===== src/rtl/ram_seq_pkg.sv =====
// Shared types for the RAM stage sequencer: FSM states, error codes and the
// enabled-stage search used to pick the next RAM owner.
package ram_seq_pkg;

   localparam int unsigned MAX_STAGES = 8;

   typedef enum logic [2:0] {
      S_IDLE,
      S_GRANT,
      S_PULSE,
      S_WAIT,
      S_NEXT,
      S_DONE,
      S_ERR
   } seq_state_t;

   localparam logic [1:0] ERR_NONE        = 2'd0;
   localparam logic [1:0] ERR_SUCCESS_LOW = 2'd1;
   localparam logic [1:0] ERR_TIMEOUT     = 2'd2;

   typedef struct packed {
      logic       found;
      logic [2:0] idx;
   } next_sel_t;

   // Lowest enabled stage index strictly above cur.
   function automatic next_sel_t next_enabled(input logic [MAX_STAGES-1:0] mask,
                                              input logic [2:0]            cur);
      next_sel_t r;
      r.found = 1'b0;
      r.idx   = '0;
      for (int unsigned i = 0; i < MAX_STAGES; i++) begin
         if (!r.found && mask[i] && (i > 32'(cur))) begin
            r.found = 1'b1;
            r.idx   = 3'(i);
         end
      end
      return r;
   endfunction

endpackage


===== src/rtl/ram_port_mux.sv =====
// N:1 combinational mux of client BSRAM ports; controls are gated by grant_valid,
// address/data pass through from the selected client regardless.
module ram_port_mux #(
   parameter int unsigned N  = 2,
   parameter int unsigned AW = 11,
   parameter int unsigned DW = 32
) (
   input  logic            grant_valid,
   input  logic [2:0]      sel,
   input  logic [N-1:0]    cl_oce,
   input  logic [N-1:0]    cl_ce,
   input  logic [N-1:0]    cl_wre,
   input  logic [N*AW-1:0] cl_ad,
   input  logic [N*DW-1:0] cl_din,
   output logic            ram_oce,
   output logic            ram_ce,
   output logic            ram_wre,
   output logic [AW-1:0]   ram_ad,
   output logic [DW-1:0]   ram_din
);

   logic          sel_oce;
   logic          sel_ce;
   logic          sel_wre;
   logic [AW-1:0] sel_ad;
   logic [DW-1:0] sel_din;

   always_comb begin
      sel_oce = 1'b0;
      sel_ce  = 1'b0;
      sel_wre = 1'b0;
      sel_ad  = '0;
      sel_din = '0;
      for (int unsigned i = 0; i < N; i++) begin
         if (sel == 3'(i)) begin
            sel_oce = cl_oce[i];
            sel_ce  = cl_ce[i];
            sel_wre = cl_wre[i];
            sel_ad  = cl_ad[i*AW +: AW];
            sel_din = cl_din[i*DW +: DW];
         end
      end
   end

   assign ram_oce = grant_valid & sel_oce;
   assign ram_ce  = grant_valid & sel_ce;
   assign ram_wre = grant_valid & sel_wre;
   assign ram_ad  = sel_ad;
   assign ram_din = sel_din;

endmodule


===== src/rtl/ram_stage_sequencer.sv =====
// Runs a chain of stages sharing one single-port BSRAM: grants the port to one
// stage at a time, pulses its start and waits for finish/success or timeout.
module ram_stage_sequencer
   import ram_seq_pkg::*;
#(
   parameter int unsigned NUM_STAGES = 2,
   parameter int unsigned AW         = 11,
   parameter int unsigned DW         = 32,
   parameter int unsigned TW         = 24
) (
   input  logic                     clk,
   input  logic                     rst,
   input  logic                     start,
   input  logic                     abort,
   input  logic [NUM_STAGES-1:0]    stage_en,
   input  logic [TW-1:0]            timeout_cycles,
   output logic                     busy,
   output logic                     done,
   output logic                     error,
   output logic [2:0]               err_stage,
   output logic [1:0]               err_code,
   output logic [2:0]               owner,
   output logic                     grant_valid,
   output logic [NUM_STAGES-1:0]    stage_start,
   input  logic [NUM_STAGES-1:0]    stage_finish,
   input  logic [NUM_STAGES-1:0]    stage_success,
   input  logic [NUM_STAGES-1:0]    cl_oce,
   input  logic [NUM_STAGES-1:0]    cl_ce,
   input  logic [NUM_STAGES-1:0]    cl_wre,
   input  logic [NUM_STAGES*AW-1:0] cl_ad,
   input  logic [NUM_STAGES*DW-1:0] cl_din,
   output logic                     ram_oce,
   output logic                     ram_ce,
   output logic                     ram_wre,
   output logic [AW-1:0]            ram_ad,
   output logic [DW-1:0]            ram_din
);

   seq_state_t              state_q, state_d;
   logic [NUM_STAGES-1:0]   mask_q, mask_d;
   logic [2:0]              owner_q, owner_d;
   logic [2:0]              err_stage_q, err_stage_d;
   logic [1:0]              err_code_q, err_code_d;
   logic                    error_q, error_d;
   logic [TW-1:0]           tcnt_q, tcnt_d;

   logic [MAX_STAGES-1:0]   mask_ext;
   logic [MAX_STAGES-1:0]   en_ext;
   next_sel_t               nxt_sel;
   next_sel_t               first_sel;
   logic                    own_finish;
   logic                    own_success;
   logic                    tmo_hit;
   logic                    run_gate;

   assign mask_ext  = MAX_STAGES'(mask_q);
   assign en_ext    = MAX_STAGES'(stage_en);
   assign nxt_sel   = next_enabled(mask_ext, owner_q);
   assign first_sel = next_enabled(en_ext, 3'd0);
   assign tmo_hit   = (timeout_cycles != '0) && (tcnt_q == timeout_cycles - TW'(1));

   always_comb begin
      own_finish  = 1'b0;
      own_success = 1'b0;
      for (int unsigned i = 0; i < NUM_STAGES; i++) begin
         if (owner_q == 3'(i)) begin
            own_finish  = stage_finish[i];
            own_success = stage_success[i];
         end
      end
   end

   always_ff @(posedge clk) begin
      if (rst) begin
         state_q     <= S_IDLE;
         mask_q      <= '0;
         owner_q     <= '0;
         err_stage_q <= '0;
         err_code_q  <= ERR_NONE;
         error_q     <= 1'b0;
         tcnt_q      <= '0;
      end else begin
         state_q     <= state_d;
         mask_q      <= mask_d;
         owner_q     <= owner_d;
         err_stage_q <= err_stage_d;
         err_code_q  <= err_code_d;
         error_q     <= error_d;
         tcnt_q      <= tcnt_d;
      end
   end

   always_comb begin
      state_d     = state_q;
      mask_d      = mask_q;
      owner_d     = owner_q;
      err_stage_d = err_stage_q;
      err_code_d  = err_code_q;
      error_d     = error_q;
      tcnt_d      = tcnt_q;
      // abort outranks finish and timeout, and leaves the error record untouched
      if (abort && (state_q != S_IDLE)) begin
         state_d = S_IDLE;
      end else begin
         case (state_q)
            S_IDLE: begin
               if (start) begin
                  mask_d     = stage_en;
                  error_d    = 1'b0;
                  err_code_d = ERR_NONE;
                  if (stage_en[0]) begin
                     state_d = S_GRANT;
                     owner_d = '0;
                  end else if (first_sel.found) begin
                     state_d = S_GRANT;
                     owner_d = first_sel.idx;
                  end else begin
                     state_d = S_DONE;
                  end
               end
            end
            S_GRANT: state_d = S_PULSE;
            S_PULSE: begin
               tcnt_d  = '0;
               state_d = S_WAIT;
            end
            S_WAIT: begin
               tcnt_d = tcnt_q + TW'(1);
               if (own_finish) begin
                  if (own_success) begin
                     state_d = S_NEXT;
                  end else begin
                     state_d     = S_ERR;
                     error_d     = 1'b1;
                     err_stage_d = owner_q;
                     err_code_d  = ERR_SUCCESS_LOW;
                  end
               end else if (tmo_hit) begin
                  state_d     = S_ERR;
                  error_d     = 1'b1;
                  err_stage_d = owner_q;
                  err_code_d  = ERR_TIMEOUT;
               end
            end
            S_NEXT: begin
               if (nxt_sel.found) begin
                  state_d = S_GRANT;
                  owner_d = nxt_sel.idx;
               end else begin
                  state_d = S_DONE;
               end
            end
            S_DONE:  state_d = S_IDLE;
            S_ERR:   state_d = S_IDLE;
            default: state_d = S_IDLE;
         endcase
      end
   end

   // Port release does not wait for the edge when abort or reset is raised.
   assign run_gate    = !abort && !rst;
   assign grant_valid = (state_q inside {S_GRANT, S_PULSE, S_WAIT}) && run_gate;
   assign busy        = state_q inside {S_GRANT, S_PULSE, S_WAIT, S_NEXT};
   assign done        = (state_q == S_DONE) && !abort;
   assign error       = error_q;
   assign err_stage   = err_stage_q;
   assign err_code    = err_code_q;
   assign owner       = owner_q;

   always_comb begin
      stage_start = '0;
      for (int unsigned i = 0; i < NUM_STAGES; i++) begin
         if ((state_q == S_PULSE) && (owner_q == 3'(i)) && run_gate) begin
            stage_start[i] = 1'b1;
         end
      end
   end

   ram_port_mux #(
      .N  (NUM_STAGES),
      .AW (AW),
      .DW (DW)
   ) u_mux (
      .grant_valid (grant_valid),
      .sel         (owner_q),
      .cl_oce      (cl_oce),
      .cl_ce       (cl_ce),
      .cl_wre      (cl_wre),
      .cl_ad       (cl_ad),
      .cl_din      (cl_din),
      .ram_oce     (ram_oce),
      .ram_ce      (ram_ce),
      .ram_wre     (ram_wre),
      .ram_ad      (ram_ad),
      .ram_din     (ram_din)
   );

endmodule


===== config.mk =====
export PLATFORM = ihp-sg13g2
export DESIGN_NAME = ram_stage_sequencer
export DESIGN_NICKNAME = d
export VERILOG_FILES = /design/src/rtl/ram_seq_pkg.sv /design/src/rtl/ram_port_mux.sv /design/src/rtl/ram_stage_sequencer.sv
export SDC_FILE = /design/constraint.sdc
export NUM_CORES = 1
export LEC_CHECK = 0
export BUFFER_PORTS_ARGS = -buffer_cell sg13g2_buf_2
export CORE_UTILIZATION = 49
export DETAILED_ROUTE_END_ITERATION = 8
export GPL_ROUTABILITY_DRIVEN = 0
export PLACE_DENSITY_LB_ADDON = 0.25
export SYNTH_ARGS = -nofsm -noshare
export SYNTH_HDL_FRONTEND = slang
export SYNTH_SLANG_ARGS = --single-unit

===== constraint.sdc =====
create_clock -name clk -period 2.3 [get_ports clk]
set_clock_uncertainty 0.15 [all_clocks]
set_input_delay 0.345 -clock clk [delete_from_list [all_inputs] [get_ports clk]]
set_output_delay 0.345 -clock clk [all_outputs]
set_load 0.1 [all_outputs]

==> results of run 1 <==
-- layout make-up --
cell class	count	area, µm²	area share (%)
multi-input combinational	345	3932	49.36
timing repair buffer	210	1860	23.35
sequential	33	1617	20.30
tie	37	268.5	3.371
clock buffer	9	130.6	1.640
inverter	22	119.8	1.503
clock inverter	7	38.10	0.4784
-- power breakdown --
group          total (W)  internal [W]  switching, W
Clock           0.000304      0.000152      0.000151
Sequential      0.000802      0.000789     0.0000131
Combinational   0.000744      0.000219      0.000525
-- registers in the layout (all words and copies together) (netlist names) --
name       flops
tcnt_q        24
err_code       2
owner          1
err_stage      1
state_q        3
mask_q         1
error          1
-- through the flow --
step / total power [W] / hold slack (ps) / setup WS, ps
finish: 0.001850 / 123.8 / 229.5
global placement: 0.001538 / 143.6 / 83.00
CTS: 0.001852 / 120.0 / 246.5
floorplan: 0.001366 / 127.9 / 148.4
detailed placement: 0.001550 / 143.9 / 0.3144
global route: 0.001918 / 122.4 / 151.1
-- how the worst max path moves through the flow --
stage | start | to | cells past startpoint
after global routing | timeout_cycles[1] | err_stage[0] | 9
after detailed placement | timeout_cycles[1] | err_stage[0] | 9
after global placement | timeout_cycles[1] | err_stage[0] | 9
final | timeout_cycles[1] | err_stage[0] | 9
after CTS | timeout_cycles[1] | err_stage[0] | 9
after floorplan | owner[0] | stage_start[0] | 4
-- cells by family after synthesis --
family / count (synthesis) / synth area share (%)
and+or+nand+nor: 199 / 31.58
AOI/OAI and AO/OA: 65 / 10.92
buffers and inverters: 65 / 7.874
muxes: 49 / 14.78
DFF: 33 / 26.88
xor gates and xnor gates: 32 / 7.723
other: 2 / 0.2413
-- cells in the final DEF, fill, tap and decap left out, types with 22 or more instances in the layout --
cell type  instances
nand2_1           29
a21oi_1           27
buf_1             28
nor2_1            46
inv_1             29
buf_2            181
xnor2_1           22
mux2_1            49
dfrbpq_1          33
tiehi             33
-- routing by layer --
layer   vias up  share of wire [%]
Metal5        -              0.012
Metal4        2                2.8
Metal3      113                 39
Metal2     1803                 59
Metal1     1988                  -
==> impl_metrics.toml, run 1 <==
[clock_network]
ctsHtreeMaxLevel = 3
postCtsSetupBuffers = 0
clk_pin_slew_ps = 40
cts-root-buf = "buf_4"
cts_tree = "done"
clock_sinks = 33
cts_resized = 0
insertion_delay_ps = 230
numCtsBuffers = 9
cts_buffer_depth = 2
ctsHoldBuffers = 0

[setup_path]
crit_top_cell = "mux2_1"
critical_path.max_fanout = 6
reg2reg_depth = 8
crit_type = "input port to flip-flop"
slowest_delay_ps = 310
crit_chain = "buf_2, or4_1, nor4_1, mux2_1, a221oi_1, and4_1, nand3_1, a21o_1, mux2_1"
crit_path_start_kind = "input port"
timing.rr.end = "tcnt_q[20]"
r2r_slack_ps = 340
arrival_ps = 2030
critPathTopFamily = "simple AND/OR/NAND/NOR gates"
cp.required_ps = 2260
crit_path_end_kind = "flip-flop"
cp_slowest_cell = "or4_1"
cp.buffers_inverters = 1
timing.rr.start = "tcnt_q[8]"

[grt]
grt_pass1_vias = 3863
globalRoutemetal3Util_pct = 15.02
top_usage_layer = "Metal2"
grt_use_metal4_pct = 0.1299
grt_overflow = 0
globalRouteTotalUtil_pct = 10.82
grt_pass1_wl_mm = 26.22
grt_max_degree = 9
use_metal2_pct = 30.00
antenna_found_initial = 0

[cells_and_area]
nNetsFinal = 784
drive_gt1_share_pct = 29.56
antenna_cells = 0
fin_util_pct = 68.17
area_delta_synth_final_pct = 32.43
final.fill_count = 631
final_cells = 663
finalInstanceArea_um2 = 7965

[floorplanning]
fp-row-count = 28
dieArea_um2 = 21250
die_w_um = 145.8
nWellTaps = 0
fp.dieH_um = 145.8
ios = 186
placeableCoreArea_um2 = 11680
initial_utilization_pct = 51.48

[placed_design]
dp.cells = 647
dpl.hpwl_mm = 14.57
portBuffers = 181
placed_cell_area_um2 = 7796

[detailed_routing]
wire_per_inst_um = 25.69
num_vias = 3906
wl_metal4_um = 479
via_per_inst = 5.891
drc_errors = 0
metal3WireLength_mm = 6.577
ant_nets = 0
finalWirelength_mm = 17.04
drt_first_iter_violations = 284
metal2Wirelength_mm = 9.976
firstDrtPassIters = 5

[timing]
fin_tns_setup_ps = 0
max_freq_ghz = 0.4830
finalHoldViolCount = 0
tightest_slew_ps = 383.4
fin_crit_sh_pct = 90.02
finalCriticalPeriod_ps = 2070
rsz0062_at_grt = "false"
finalMaxSlewViolations = 0
slew_headroom_pct = 84.71
drv_fanout = 0
setup_violations = 0

[synth]
ys_seq_elements = 33
synth_area_leaders = "dfrbpq_1, mux2_1, nor2_1, xnor2_1, buf_1"
yosysWarnings = 1
ys_seq_area_share_pct = 26.88
synth_area_um2 = 6015
post-synth-top-count-cell = "mux2_1"
synthFlopType = "dfrbpq_1"
ys_top_cells_by_count = "mux2_1, nor2_1, buf_1"
synthCells = 445
synth_top_area_share_pct = 26.88
yosysUniqueCellTypes = 33
yosysTopAreaCell = "dfrbpq_1"
avgSynthCellArea_um2 = 13.52

[flow_run]
maxCapViolations = 0

[power]
powerDensity_nw_per_um2 = 232.3
p_leak_nw = 267.8
peakVddDrop_mv = 8.968

[status]
outcome = "finished clean"

[hold_path]
hold_path_class = "input port to flip-flop"
hold_path_depth = 2
min_from = "rst"
hold_end = "owner[0]"
No activity file was read; power rests on OpenSTA's default activity.
==> run 2, diff against run 1 <==
--- a/config.mk
+++ b/config.mk
@@ -6,7 +6,10 @@
 export NUM_CORES = 1
 export LEC_CHECK = 0
 export BUFFER_PORTS_ARGS = -buffer_cell sg13g2_buf_2
-export CORE_UTILIZATION = 49
+export CELL_PAD_IN_SITES_DETAIL_PLACEMENT = 1
+export CELL_PAD_IN_SITES_GLOBAL_PLACEMENT = 1
+export CORE_ASPECT_RATIO = 1.25
+export CORE_UTILIZATION = 36
 export DETAILED_ROUTE_END_ITERATION = 8
 export GPL_ROUTABILITY_DRIVEN = 0
 export PLACE_DENSITY_LB_ADDON = 0.25
==> run 2 against run 1 <==
Against the previous run: wire length grew 6.4%; combinational power is essentially flat; sequential power grew 0.5%; critical endpoint unchanged; global-route usage shrank 1.7 points; first-iteration DRC count shrank 30%; clock power grew 55%; worst setup slack lost 36 ps; hold slack gained 29 ps.
==> impl_metrics.toml, run 2 (synthesis results as in run 1) <==
[grt]
grt_pass1_vias = 4121
grt_pass1_wl_mm = 28.04
antenna_found_initial = 0
grt_max_degree = 9
globalRouteTotalUtil_pct = 9.110
grt_overflow = 0

[setup_path]
timing.rr.end = "tcnt_q[20]"
critPathTopFamily = "simple AND/OR/NAND/NOR gates"
crit_chain = "buf_2, or4_1, nor4_1, mux2_1, a221oi_1, and4_1, nand3_1, a21o_1, mux2_1"
crit_top_cell = "mux2_1"
slowest_delay_ps = 310
cp.required_ps = 2200
cp.buffers_inverters = 1
crit_type = "input port to flip-flop"
critical_path.max_fanout = 6
crit_path_end_kind = "flip-flop"
arrival_ps = 2010
crit_path_start_kind = "input port"
crit_path_start = "timeout_cycles[1]"
reg2reg_depth = 8
timing.rr.start = "tcnt_q[7]"
cp_slowest_cell = "or4_1"
r2r_slack_ps = 290

[floorplanning]
ios = 186
die_w_um = 150.6
fp.dieH_um = 179.5
nWellTaps = 0
dieArea_um2 = 27040
initial_utilization_pct = 37.33
fp-row-count = 37
placeableCoreArea_um2 = 16110

[cells_and_area]
multi_input_area_um2 = 3932
antenna_cells = 0
top_register = "tcnt_q"
area_delta_synth_final_pct = 34.00
final_common_cell = "buf_2"
final.fill_count = 1213
layout_common_cells = "buf_2, mux2_1, nor2_1, dfrbpq_1, tiehi"
drive_gt1_share_pct = 29.77
finalInstanceArea_um2 = 8060
nNetsFinal = 786
largest_reg_flops = 24
seq_area_um2 = 1617

[detailed_routing]
drc_errors = 0
via_per_inst = 5.714
num_vias = 3800
finalWirelength_mm = 18.13
wire_per_inst_um = 27.26
metal2Wirelength_mm = 9.885
wl_metal4_um = 417
firstDrtPassIters = 4
ant_nets = 0
drt_first_iter_violations = 199
metal3WireLength_mm = 7.798

[clock_network]
cts-root-buf = "buf_8"
ctsHoldBuffers = 0
numCtsBuffers = 9
clock_sinks = 33
cts_tree = "done"
postCtsSetupBuffers = 0
insertion_delay_ps = 170
cts_buffer_depth = 2
clk_pin_slew_ps = 30
cts_resized = 0
ctsHtreeMaxLevel = 3

[hold_path]
hold_path_class = "flip-flop to flip-flop"
hold_end = "mask_q[1]"
hold_path_depth = 2
min_from = "mask_q[1]"

[timing]
slew_headroom_pct = 80.77
finalHoldViolCount = 0
setup_violations = 0
fin_tns_setup_ps = 0
max_freq_ghz = 0.4748
finalCriticalPeriod_ps = 2106
finalMaxSlewViolations = 0
fin_crit_sh_pct = 91.58
drv_fanout = 0
tightest_slew_ps = 482.1
rsz0062_at_grt = "false"

[power]
powerDensity_nw_per_um2 = 250.9
peakVddDrop_mv = 3.780
p_leak_nw = 475.4

[placed_design]
placed_cell_area_um2 = 7809
portBuffers = 181
dpl.hpwl_mm = 15.58

[status]
outcome = "finished clean"

[flow_run]
maxCapViolations = 0
run 2: changes by cell type in the layout (fill, tap and decap cells not counted):
| cell | before | now |
|---|---|---|
| buf_4 | 10 | 0 |
| buf_8 | 0 | 9 |
| buf_2 | 181 | 184 |
run 2: worst reg2reg max path, stage by stage (launching register included):
cell	delay [ps]
dfrbpq_1	230
and2_1	120
nand4_1	230
nor4_1	430
and4_1	260
and4_1	220
a21oi_1	90
o21ai_1	100
a21oi_1	70
run 2: worst max path at each step:
stage,endpoint,depth (start not counted),slack [ps]
CTS,err_stage[0],9,200
global placement,err_stage[0],9,40
floorplan,stage_start[0],4,150
detailed placement,err_stage[0],9,30
finish,err_stage[0],9,190
global route,err_stage[0],9,70
run 2: through the flow:
stage	total power [W]	hold WS, ps	std cells	worst slack [ps]	util, %
after detailed placement	0.001556	149.9	649	26.04	48.47
after CTS	0.002032	154.0	665	201.3	50.02
after floorplan	0.001366	127.9	480	148.4	-
after global routing	0.002100	151.8	665	66.35	50.02
final	0.002022	153.1	665	193.7	50.02
after global placement	0.001544	138.8	649	36.19	48.47
run 2: where the power goes:
part,switching (W),internal (W),total (W)
clock,0.000175,0.000296,0.000471
combinational,0.000526,0.000219,0.000745
sequential,0.0000137,0.000792,0.000806
total,0.000715,0.00131,0.00202
run 2: layout make-up:
type / count / area share (%)
Inverter: 22 / 1.486
Sequential cell: 33 / 20.06
Timing Repair Buffer: 212 / 23.23
Clock buffer: 9 / 2.634
Multi-Input combinational cell: 345 / 48.78
Clock inverter: 7 / 0.4728
Tie cell: 37 / 3.332
run 2: metal layers:
metal | up-vias | track usage (%) | share of wire, %
Metal2 | 1738 | 23.68 | 55
Metal3 | 68 | 13.74 | 43
Metal5 | - | 0 | 0.13
Metal4 | 2 | 0.08422 | 2.3
Metal1 | 1992 | - | -
